`src/rtl/exe_mem_pipe_reg.sv`:
```
// EXE->MEM pipeline register with valid/ready handshake, 2-entry skid buffer,
// synchronous flush, bubble-masked control outputs and a saturating stall counter.
module exe_mem_pipe_reg #(
  parameter int DATA_W = 32,
  parameter int BYTE_W = 8,
  parameter int REG_AW = 4,
  parameter int CTRL_W = 5,
  parameter int CNT_W  = 16
) (
  input  logic              clk,
  input  logic              rst_n,
  input  logic              flush,
  input  logic              in_valid,
  output logic              in_ready,
  input  logic [CTRL_W-1:0] ctrl_in,
  input  logic              prohib_in,
  input  logic [DATA_W-1:0] result_in,
  input  logic [BYTE_W-1:0] dob_byte_in,
  input  logic [REG_AW-1:0] rg_in,
  output logic              out_valid,
  input  logic              out_ready,
  output logic [CTRL_W-1:0] ctrl_out,
  output logic              prohib_out,
  output logic [DATA_W-1:0] result,
  output logic [BYTE_W-1:0] dob_byte,
  output logic [REG_AW-1:0] rg_mem,
  output logic [CNT_W-1:0]  stall_cnt
);

  // state | meaning
  // EMPTY | no entry held, ready for input
  // ONE   | MAIN holds a beat driving the outputs, SKID empty
  // FULL  | MAIN and SKID both hold beats, input stalled
  // Encoding is {main_v, skid_v}, so the valid bits fall straight out of the state flops.
  typedef enum logic [1:0] {
    EMPTY = 2'b00,
    ONE   = 2'b10,
    FULL  = 2'b11
  } state_t;

  state_t state, state_nxt;

  logic main_v, skid_v;
  logic accept, drain;
  logic load_main_in, load_main_skid, load_skid;

  logic [CTRL_W-1:0] main_ctrl,   skid_ctrl;
  logic              main_prohib, skid_prohib;
  logic [DATA_W-1:0] main_result, skid_result;
  logic [BYTE_W-1:0] main_byte,   skid_byte;
  logic [REG_AW-1:0] main_rg,     skid_rg;
  logic [CNT_W-1:0]  stall_cnt_q;

  assign main_v   = state[1];
  assign skid_v   = state[0];
  assign in_ready = !skid_v;
  assign accept   = in_valid & in_ready;
  assign drain    = main_v & out_ready;

  always_ff @(posedge clk or negedge rst_n) begin
    if (!rst_n) begin
      state <= EMPTY;
    end else begin
      state <= state_nxt;
    end
  end

  always_comb begin
    state_nxt      = state;
    load_main_in   = 1'b0;
    load_main_skid = 1'b0;
    load_skid      = 1'b0;
    case (state)
      EMPTY: begin
        if (accept) begin
          load_main_in = 1'b1;
          state_nxt    = ONE;
        end
      end
      ONE: begin
        if (accept && drain) begin
          load_main_in = 1'b1;
        end else if (accept) begin
          load_skid = 1'b1;
          state_nxt = FULL;
        end else if (drain) begin
          state_nxt = EMPTY;
        end
      end
      FULL: begin
        if (drain) begin
          load_main_skid = 1'b1;
          state_nxt      = ONE;
        end
      end
      default: state_nxt = EMPTY;
    endcase
    // Flush drops everything, including a beat accepted in the same cycle.
    if (flush) begin
      state_nxt      = EMPTY;
      load_main_in   = 1'b0;
      load_main_skid = 1'b0;
      load_skid      = 1'b0;
    end
  end

  always_ff @(posedge clk or negedge rst_n) begin
    if (!rst_n) begin
      main_ctrl   <= '0;
      main_prohib <= 1'b0;
      main_result <= '0;
      main_byte   <= '0;
      main_rg     <= '0;
      skid_ctrl   <= '0;
      skid_prohib <= 1'b0;
      skid_result <= '0;
      skid_byte   <= '0;
      skid_rg     <= '0;
    end else begin
      if (load_main_in) begin
        main_ctrl   <= ctrl_in;
        main_prohib <= prohib_in;
        main_result <= result_in;
        main_byte   <= dob_byte_in;
        main_rg     <= rg_in;
      end else if (load_main_skid) begin
        main_ctrl   <= skid_ctrl;
        main_prohib <= skid_prohib;
        main_result <= skid_result;
        main_byte   <= skid_byte;
        main_rg     <= skid_rg;
      end
      if (load_skid) begin
        skid_ctrl   <= ctrl_in;
        skid_prohib <= prohib_in;
        skid_result <= result_in;
        skid_byte   <= dob_byte_in;
        skid_rg     <= rg_in;
      end
    end
  end

  always_ff @(posedge clk or negedge rst_n) begin
    if (!rst_n) begin
      stall_cnt_q <= '0;
    end else if (main_v && !out_ready && !flush && !(&stall_cnt_q)) begin
      stall_cnt_q <= stall_cnt_q + CNT_W'(1);
    end
  end

  // Control bits are masked on bubbles so a stale payload can never fire a write enable.
  assign out_valid  = main_v;
  assign ctrl_out   = main_v ? main_ctrl : '0;
  assign prohib_out = main_v & main_prohib;
  assign result     = main_result;
  assign dob_byte   = main_byte;
  assign rg_mem     = main_rg;
  assign stall_cnt  = stall_cnt_q;

endmodule

```
`config.mk`:
```
export PLATFORM = asap7
export DESIGN_NAME = exe_mem_pipe_reg
export DESIGN_NICKNAME = d
export VERILOG_FILES = /design/src/rtl/exe_mem_pipe_reg.sv
export SDC_FILE = /design/constraint.sdc
export NUM_CORES = 1
export LEC_CHECK = 0
export ABC_CLOCK_PERIOD_IN_PS = 203
export BUFFER_PORTS_ARGS = -buffer_cell BUFx3_ASAP7_75t_R
export CAP_MARGIN = 20
export CELL_PAD_IN_SITES_DETAIL_PLACEMENT = 1
export CELL_PAD_IN_SITES_GLOBAL_PLACEMENT = 1
export CORE_ASPECT_RATIO = 1.5
export CORE_UTILIZATION = 45
export CORNER = BC
export CTS_CLUSTER_SIZE = 10
export DETAILED_ROUTE_END_ITERATION = 16
export GPL_ROUTABILITY_DRIVEN = 0
export PLACE_DENSITY = 0.87
export REMOVE_ABC_BUFFERS = 1
export SKIP_LAST_GASP = 1
export SYNTH_ARGS = -nofsm -noshare
export SYNTH_HDL_FRONTEND = slang
export SYNTH_SLANG_ARGS = --single-unit
```
`constraint.sdc`:
```
# times in ps, capacitances in fF
create_clock -name clk -period 203 [get_ports clk]
set_input_delay 20.3 -clock clk [delete_from_list [all_inputs] [get_ports clk]]
set_output_delay 20.3 -clock clk [all_outputs]
set_load 0.5 [all_outputs]
```
==> results of run 1 <==
==> kinds of logic after synthesis <==
| group | Yosys count | synth area share, % |
|---|---|---|
| other | 1 | 0.0511 |
| AO/OA/AOI/OAI | 164 | 18.8 |
| XOR/XNOR | 7 | 1.36 |
| flip-flops | 118 | 52.2 |
| buffers and inverters | 111 | 7.83 |
| AND/OR/NAND/NOR | 187 | 19.7 |
==> report_power, final <==
group          leakage [uW]  internal [uW]  total, uW  switching (uW)
sequential           0.0141           1060       1220             162
combinational        0.0439            500        886             386
clock               0.00490            632       1060             430
==> area by class of cell <==
type	instances	area, um^2
Clock buffer	21	4.30
Clock inverter	11	1.02
Fill cell	1465	63.2
Inverter	67	2.93
Multi-Input combinational cell	358	34.3
Sequential cell	118	44.7
Tap cell	124	3.62
Tie cell	118	5.16
Timing Repair Buffer	357	28.8
==> final timing paths <==
path                                           start                   endpoint  slack [ps]  depth (start not counted)
min reg2reg                stall_cnt[15]$_DFFE_PN0P_  stall_cnt[15]$_DFFE_PN0P_          40                          1
max in group asynchronous                      rst_n     result[18]$_DFFE_PN0P_         157                          5
min in group asynchronous                      rst_n      result[5]$_DFFE_PN0P_          10                          5
min                                         in_valid       state[1]$_DFFE_PN0P_           3                          5
max reg2reg                     state[0]$_DFFE_PN0P_      result[9]$_DFFE_PN0P_           3                          6
max                             state[0]$_DFFE_PN0P_      result[9]$_DFFE_PN0P_           3                          6
==> metal layers <==
metal | vias up | GRT usage, % | part of all wire (%)
M6 | 0 | 0 | 0
M7 | - | 0 | 0
M2 | 4279 | 25.7 | 30
M1 | 2694 | - | -
M5 | 0 | 4.29 | 4.1
M3 | 565 | 31.0 | 57
M4 | 103 | 2.82 | 8.8
==> state kept, by name, indices dropped and copies added, names as in the netlist <==
register / count
skid_byte: 8
main_prohib: 1
dob_byte: 8
skid_ctrl: 5
skid_rg: 4
result: 32
rg_mem: 4
skid_result: 32
main_ctrl: 5
skid_prohib: 1
state: 2
stall_cnt: 16
==> metrics by stage <==
stage / hold slack, ps / utilization (%) / cells / TNS (ps) / power, uW
floorplan: 3.40 / - / 661 / -24815 / 1700
global placement: 28.1 / 55.6 / 941 / 0 / 1970
detailed placement: 27.5 / 55.6 / 941 / 0 / 1990
CTS: -1.32 / 66.0 / 1168 / 0 / 3120
global route: 2.52 / 66.4 / 1174 / -4.75 / 3240
finish: 3.21 / 66.4 / 1174 / 0 / 3170
==> worst reg2reg max path, stage by stage (launching register included) <==
cell and delay, ps:
DFFASRHQNx1 56, NOR3x1 26, BUFx3 38, AND3x1 24, AO21x1 18, AOI21x1 10
BUFx2 16
==> repair_timing <==
| action | CTS | global route |
|---|---|---|
| setup buffers | 0 | 2 |
| setup endpoints to repair | 0 | 32 |
| hold buffers | 195 | 4 |
| endpoints found under the hold margin | 135 | 4 |
| gates resized for setup | 0 | 7 |
==> placed cells by master (no fill, tap or decap), types with 17 or more instances in the layout <==
cell type / instances
BUFx2: 199
BUFx3: 151
DFFASRHQNx1: 118
TIEHIx1: 118
NOR2x1: 109
AO21x1: 104
INVx1: 67
AOI21x1: 54
AND3x1: 48
BUFx10: 17
==> impl_metrics.ini, run 1 <==
[power_and_ir_drop]
ir_drop_uv = 14800
p_leak_uw = 0.0630
power_density_nw_per_um2 = 25400

[setup_path]
required_ps = 250
critPathArrivalTime_ps = 247
cp_num_buf_inv = 2
cp_slowest_cell = DFFASRHQNx1
critPathCaptureType = flop
crit_type = reg2reg
path_delay_family = flip-flops
worstPathCellList = NOR3x1 > BUFx3 > AND3x1 > AO21x1 > AOI21x1 > BUFx2
max_stage_delay_ps = 56
path_max_fanout = 29
critical_path.startpoint_type = flop

[finish]
drive_above_1_share_pct = 38.3
antennaDiodeCount = 0
stdcell_area_um2 = 125
finalNetCount = 1092
areaGrowthSynthToFinish_pct = 45.8

[synthesis]
synth.most_common_cell = DFFASRHQNx1
ys.flop_type = DFFASRHQNx1
syn_avg_cell_area_um2 = 0.146
yosysWarnings = 1
seq_area_frac_synth_pct = 52.2
synthDistinctLibCells = 25
synthTopCellsByArea = DFFASRHQNx1 52%, NOR2x1 11%, AO21x1 11%
syn_area_um2 = 85.6
synth-seq-cells = 118
synth_commonest_cells = 118 x DFFASRHQNx1, 110 x NOR2x1, 104 x AO21x1
synthArstFlopShare_pct = 100
synthCells = 588
synth_top_area_share_pct = 52.2
synth_top_area_cell = DFFASRHQNx1

[floorplan]
start_util_pct = 45.5
io_pins = 123
num_rows = 62
die_y_um = 18.9
die_x_um = 13.3
dieArea_um2 = 251
core_um2 = 188

[status]
status = complete, no violations

[clock_tree]
clockBufferDepth = 2
root_buffer = BUFx4
cts_tree = done
clkLatencyLatePin_ps = 61
cts_buffers = 17
clock_sinks = 118
path_clk_slew_ps = 12
htreeDepth = 4

[route]
drc_errors = 0
vias_per_cell = 6.51
drt-initial-drc-count = 175
drt_pre_antenna_iters = 4
ant_nets = 0
num_vias = 7641
wl_m3_um = 1530
dr_wl_m4_um = 236
m2Wirelength_um = 801
detail_route.wl_per_cell_um = 2.29
wl_um = 2680

[global_routing]
grt_max_degree = 44
grt_pass1_wl_um = 4170
grt.overflow.total = 0
track_usage_pct = 13.2
grt_pass1_vias = 7613

[sta]
rsz0062_at_grt = yes
finalCritPeriodShare_pct = 98.5
timing.final.ws_setup_ps = 3.11
clock_skew_ps = 3.94
period_minus_slack_ps = 200
slew_viol_final = 0
slew_headroom_pct = 76.3
worst_pin_slew_ps = 75.9
fmax_mhz = 5000
setup_violations = 0
finalHoldViolCount = 0

[placement]
pre_cts_slack_ps = 14.6
io_buffers = 122
dp_hpwl_um = 1440
postPlaceCellArea_um2 = 105

[job]
maxCapViolations = 0

[worst_hold_path]
worst_hold_path_type = in2reg
(Power assumes the default switching activity.)
==> run 2, diff against run 1 <==
- ABC_CLOCK_PERIOD_IN_PS: 203 -> 175
- CORE_UTILIZATION: 45 -> 41
- PLACE_DENSITY: 0.87 -> 0.84
- REMOVE_ABC_BUFFERS: 1 -> unset
- clock period: 203 -> 175 ps (I/O delays scaled with it)
==> impl_metrics.ini, run 2 (synthesis results as in run 1) <==
[status]
status = finished, violations left
violations = negative setup slack

[sta]
rsz0062_at_grt = yes
timing.final.ws_setup_ps = -13.3
finalSetupTns_ps = -712
finalHoldViolCount = 0
fmax_mhz = 5310
worst_pin_slew_ps = 119
slew_headroom_pct = 62.7
setup_violations = 114
slew_viol_final = 0
finalCritPeriodShare_pct = 108
clock_skew_ps = 4.42
period_minus_slack_ps = 188

[power_and_ir_drop]
clock_power_share_pct = 32.2
power_density_nw_per_um2 = 28500
p_comb_share_pct = 30.2
swShare_pct = 30.7
power.switching_uw = 1180
p_int_uw = 2650
ir_drop_uv = 7700
p_leak_uw = 0.0778
p_seq_share_pct = 37.5
fin_total_pwr_uw = 3830

[finish]
antennaDiodeCount = 0
layout_common_cells = 162 x BUFx3, 161 x BUFx2, 118 x DFFASRHQNx1, 118 x TIEHIx1, 104 x AO21x1
instances_no_fill = 1199
areaGrowthSynthToFinish_pct = 57.2
layout_commonest_cell = BUFx3
finalNetCount = 1112
drive_above_1_share_pct = 42.8

[placement]
dp_hpwl_um = 1390
io_buffers = 122
dp.cells = 964

[floorplan]
dieArea_um2 = 272
io_pins = 123
start_util_pct = 41.4
core_um2 = 207
die_x_um = 13.8
die_y_um = 19.7
num_rows = 65

[route]
ant_nets = 0
drc_errors = 0
detail_route.wl_per_cell_um = 2.46
drt-initial-drc-count = 171
drt_pre_antenna_iters = 4
vias_per_cell = 6.47
wl_um = 2950
num_vias = 7755

[clock_tree]
root_buffer = BUFx4
clkLatencyLatePin_ps = 63
htreeDepth = 4
cts_buffers = 17
path_clk_slew_ps = 11
clockBufferDepth = 2
clock_sinks = 118
cts_tree = done

[job]
maxCapViolations = 0

[global_routing]
grt_pass1_wl_um = 3900
grt_max_degree = 53
track_usage_pct = 11.5
grt_pass1_vias = 7377
grt.overflow.total = 0

[setup_path]
critical_path.startpoint_type = flop
critPathArrivalTime_ps = 235
worstReg2RegEnd = result[30]$_DFFE_PN0P_
reg2regPathDepth = 6
required_ps = 222
crit_type = reg2reg
rrSetupSlack_ps = -13
path_max_fanout = 29
r2r_start = state[0]$_DFFE_PN0P_
critPathCaptureType = flop

[worst_hold_path]
min_from = dob_byte_in[2]
worst_hold_path_type = in2reg
min_path_cells = 5
min_to = skid_byte[2]$_DFFE_PN0P_
-- run 2: cell type report --
class	instances	area (um^2)
clock buffer	23	4.55
clock inverter	8	0.744
fill	1542	72.0
inverter	67	2.93
multi-input combinational	360	36.7
sequential	118	44.7
tap	130	3.79
tie	118	5.16
timing repair buffer	375	36.0
-- run 2: power groups by stage --
stage                     logic, uW  clock network [uW]  registers (uW)
final                          1160                1240            1440
after global routing           1200                1270            1450
after CTS                      1030                1220            1390
after detailed placement        937                   0            1410
after global placement          922                   0            1410
after floorplan                 563                   0            1410
-- run 2: metal layers --
layer,share of wire [%],track usage (%),wire [um]
M6,0,0,0
M2,31,22.3,924
M5,3.8,3.34,111
M3,56,26.8,1660
M4,8.4,2.80,249
M7,0,0,0
-- run 2: timing repair --
item,4_1_cts,5_1_grt
endpoints found under the hold margin,145,0
cloned,2,20
setup buffers,4,18
hold buffers,161,0
endpoints found under the setup margin,96,106
gates resized for setup,24,92
pin swaps,4,18
-- run 2: stage by stage --
step / hold WS [ps] / utilization (%) / setup WS, ps / instance area (um^2)
floorplan: 0.597 / - / -11.0 / 91.7
global placement: 28.2 / 51.8 / -9.53 / 107
detailed placement: 28.4 / 51.8 / -12.7 / 107
CTS: 0.0574 / 61.0 / -9.67 / 126
global route: 1.10 / 65.2 / -17.5 / 135
finish: 3.16 / 65.2 / -13.3 / 135
-- run 2: worst max path at each step --
| stage | from | endpoint | slack, ps | cells past startpoint |
|---|---|---|---|---|
| final | state[0]$_DFFE_PN0P_ | result[30]$_DFFE_PN0P_ | -13 | 6 |
| after global routing | state[1]$_DFFE_PN0P_ | ctrl_out[4] | -18 | 4 |
| after CTS | state[1]$_DFFE_PN0P_ | ctrl_out[1] | -10 | 4 |
| after detailed placement | state[1]$_DFFE_PN0P_ | stall_cnt[11]$_DFFE_PN0P_ | -13 | 5 |
| after global placement | state[1]$_DFFE_PN0P_ | stall_cnt[11]$_DFFE_PN0P_ | -10 | 5 |
| after floorplan | stall_cnt[0]$_DFFE_PN0P_ | stall_cnt[15]$_DFFE_PN0P_ | -11 | 5 |
-- run 2: critical path, cell delays in order, from the launching register on --
cell and delay, ps:
DFFASRHQNx1 48, BUFx3 19, NOR3x1 22, NAND2x1 17, BUFx10 26, AO21x1 23
AOI21x1 11
==> run 3, diff against run 2 <==
- PLACE_DENSITY: 0.84 -> 0.86
==> impl_metrics.ini, run 3 (synthesis results as in run 1) <==
[finish]
layout_common_cells = 159 x BUFx2, 157 x BUFx3, 118 x DFFASRHQNx1, 118 x TIEHIx1, 104 x AO21x1
fill_cells = 1557
layout_commonest_cell = BUFx2
finalNetCount = 1086
antennaDiodeCount = 0
drive_above_1_share_pct = 41.4
areaGrowthSynthToFinish_pct = 52.3

[route]
ant_nets = 0
detail_route.wl_per_cell_um = 2.15
vias_per_cell = 6.29
drt-initial-drc-count = 145
drc_errors = 0
wl_um = 2530
drt_pre_antenna_iters = 2
num_vias = 7380

[setup_path]
worstPathCellList = BUFx3 > BUFx12f > INVx1 > BUFx3
critPathCaptureType = primary output
required_ps = 158
path_delay_family = buffers and inverters
crit_type = reg2out
max_stage_delay_ps = 46
cp_slowest_cell = DFFASRHQNx1
path_max_fanout = 8
cp_common_cell = BUFx3
critical_path.startpoint_type = flop
cp_num_buf_inv = 4
critPathArrivalTime_ps = 170

[sta]
timing.final.ws_setup_ps = -12.6
rsz0062_at_grt = yes
period_minus_slack_ps = 188
finalSetupTns_ps = -599
slew_headroom_pct = 69.0
finalCritPeriodShare_pct = 107
setup_violations = 96
slew_viol_final = 0
worst_pin_slew_ps = 99.3
fmax_mhz = 5330
clock_skew_ps = 3.75
finalHoldViolCount = 0

[power_and_ir_drop]
p_leak_uw = 0.0721
ir_drop_uv = 7290
power_density_nw_per_um2 = 28900
fin_total_pwr_uw = 3770

[floorplan]
core_um2 = 207
num_rows = 65
start_util_pct = 41.4
dieArea_um2 = 272
io_pins = 123
die_y_um = 19.7
die_x_um = 13.8

[clock_tree]
cts_buffers = 17
path_clk_slew_ps = 12
htreeDepth = 4
clockBufferDepth = 2
cts_tree = done
clkLatencyLatePin_ps = 61
root_buffer = BUFx4
clock_sinks = 118

[global_routing]
grt.overflow.total = 0
track_usage_pct = 10.8
grt_pass1_wl_um = 3730
grt_max_degree = 54
grt_pass1_vias = 7316

[placement]
io_buffers = 122
dp_hpwl_um = 1380

[worst_hold_path]
worst_hold_path_type = in2reg

[status]
status = finished, violations left
violations = negative setup slack

[job]
maxCapViolations = 0
-- run 3: through the flow --
stage / hold slack, ps / std cells / setup WS, ps / util (%) / cell area, um^2
final: 3.73 / 1173 / -12.6 / 63.1 / 130
after global routing: 0.986 / 1173 / -20.0 / 63.1 / 130
after CTS: 0.744 / 1151 / -10.6 / 60.5 / 125
after detailed placement: 27.7 / 959 / -0.388 / 51.6 / 107
after global placement: 27.9 / 959 / 0.897 / 51.6 / 107
after floorplan: 0.597 / 705 / -11.0 / - / 91.7
-- run 3: worst paths after layout --
path,startpoint,to,slack (ps),cells past startpoint
max reg2reg,state[1]$_DFFE_PN0P_,stall_cnt[15]$_DFFE_PN0P_,-12,6
min,result_in[1],result[1]$_DFFE_PN0P_,4,6
min in group asynchronous,rst_n,stall_cnt[0]$_DFFE_PN0P_,10,5
max in group asynchronous,rst_n,skid_byte[4]$_DFFE_PN0P_,123,5
max,state[1]$_DFFE_PN0P_,out_valid,-13,4
min reg2reg,result[6]$_DFFE_PN0P_,result[6]$_DFFE_PN0P_,50,2
-- run 3: cell type report --
| cell class | instances | area [um^2] | area share [%] |
|---|---|---|---|
| clock inverter | 4 | 0.335 | 0.257 |
| timing repair buffer | 351 | 31.8 | 24.4 |
| sequential | 118 | 44.7 | 34.3 |
| clock buffer | 27 | 5.25 | 4.02 |
| inverter | 67 | 2.95 | 2.26 |
| multi-input combinational | 358 | 36.4 | 27.9 |
| tie | 118 | 5.16 | 3.96 |
| tap | 130 | 3.79 | 2.91 |
-- run 3: layer usage --
metal	routed length, um	up-vias	global-route usage [%]
M2	793	4105	21.1
M5	91	0	3.13
M3	1450	503	25.1
M6	0	0	0
M4	190	92	2.59
M1	-	2680	-
M7	0	-	0
-- run 3: repair_timing --
action	CTS	global route
hold buffers	158	0
endpoints found under the hold margin	129	0
gates cloned	1	10
gates resized for setup	21	68
pin swaps	3	18
setup buffers	2	12
setup endpoints to repair	63	116
-- run 3: worst min-delay path, delay by kind of cell --
| family | cells | cell delay, ps |
|---|---|---|
| buf+inv | 4 | 47 |
| simple gates | 1 | 8 |
| compound gates | 1 | 5 |
-- run 3: where the power goes --
part           internal [uW]  switching, uW  total, uW
registers               1230            197       1430
clock network            838            429       1270
logic                    621            457       1080
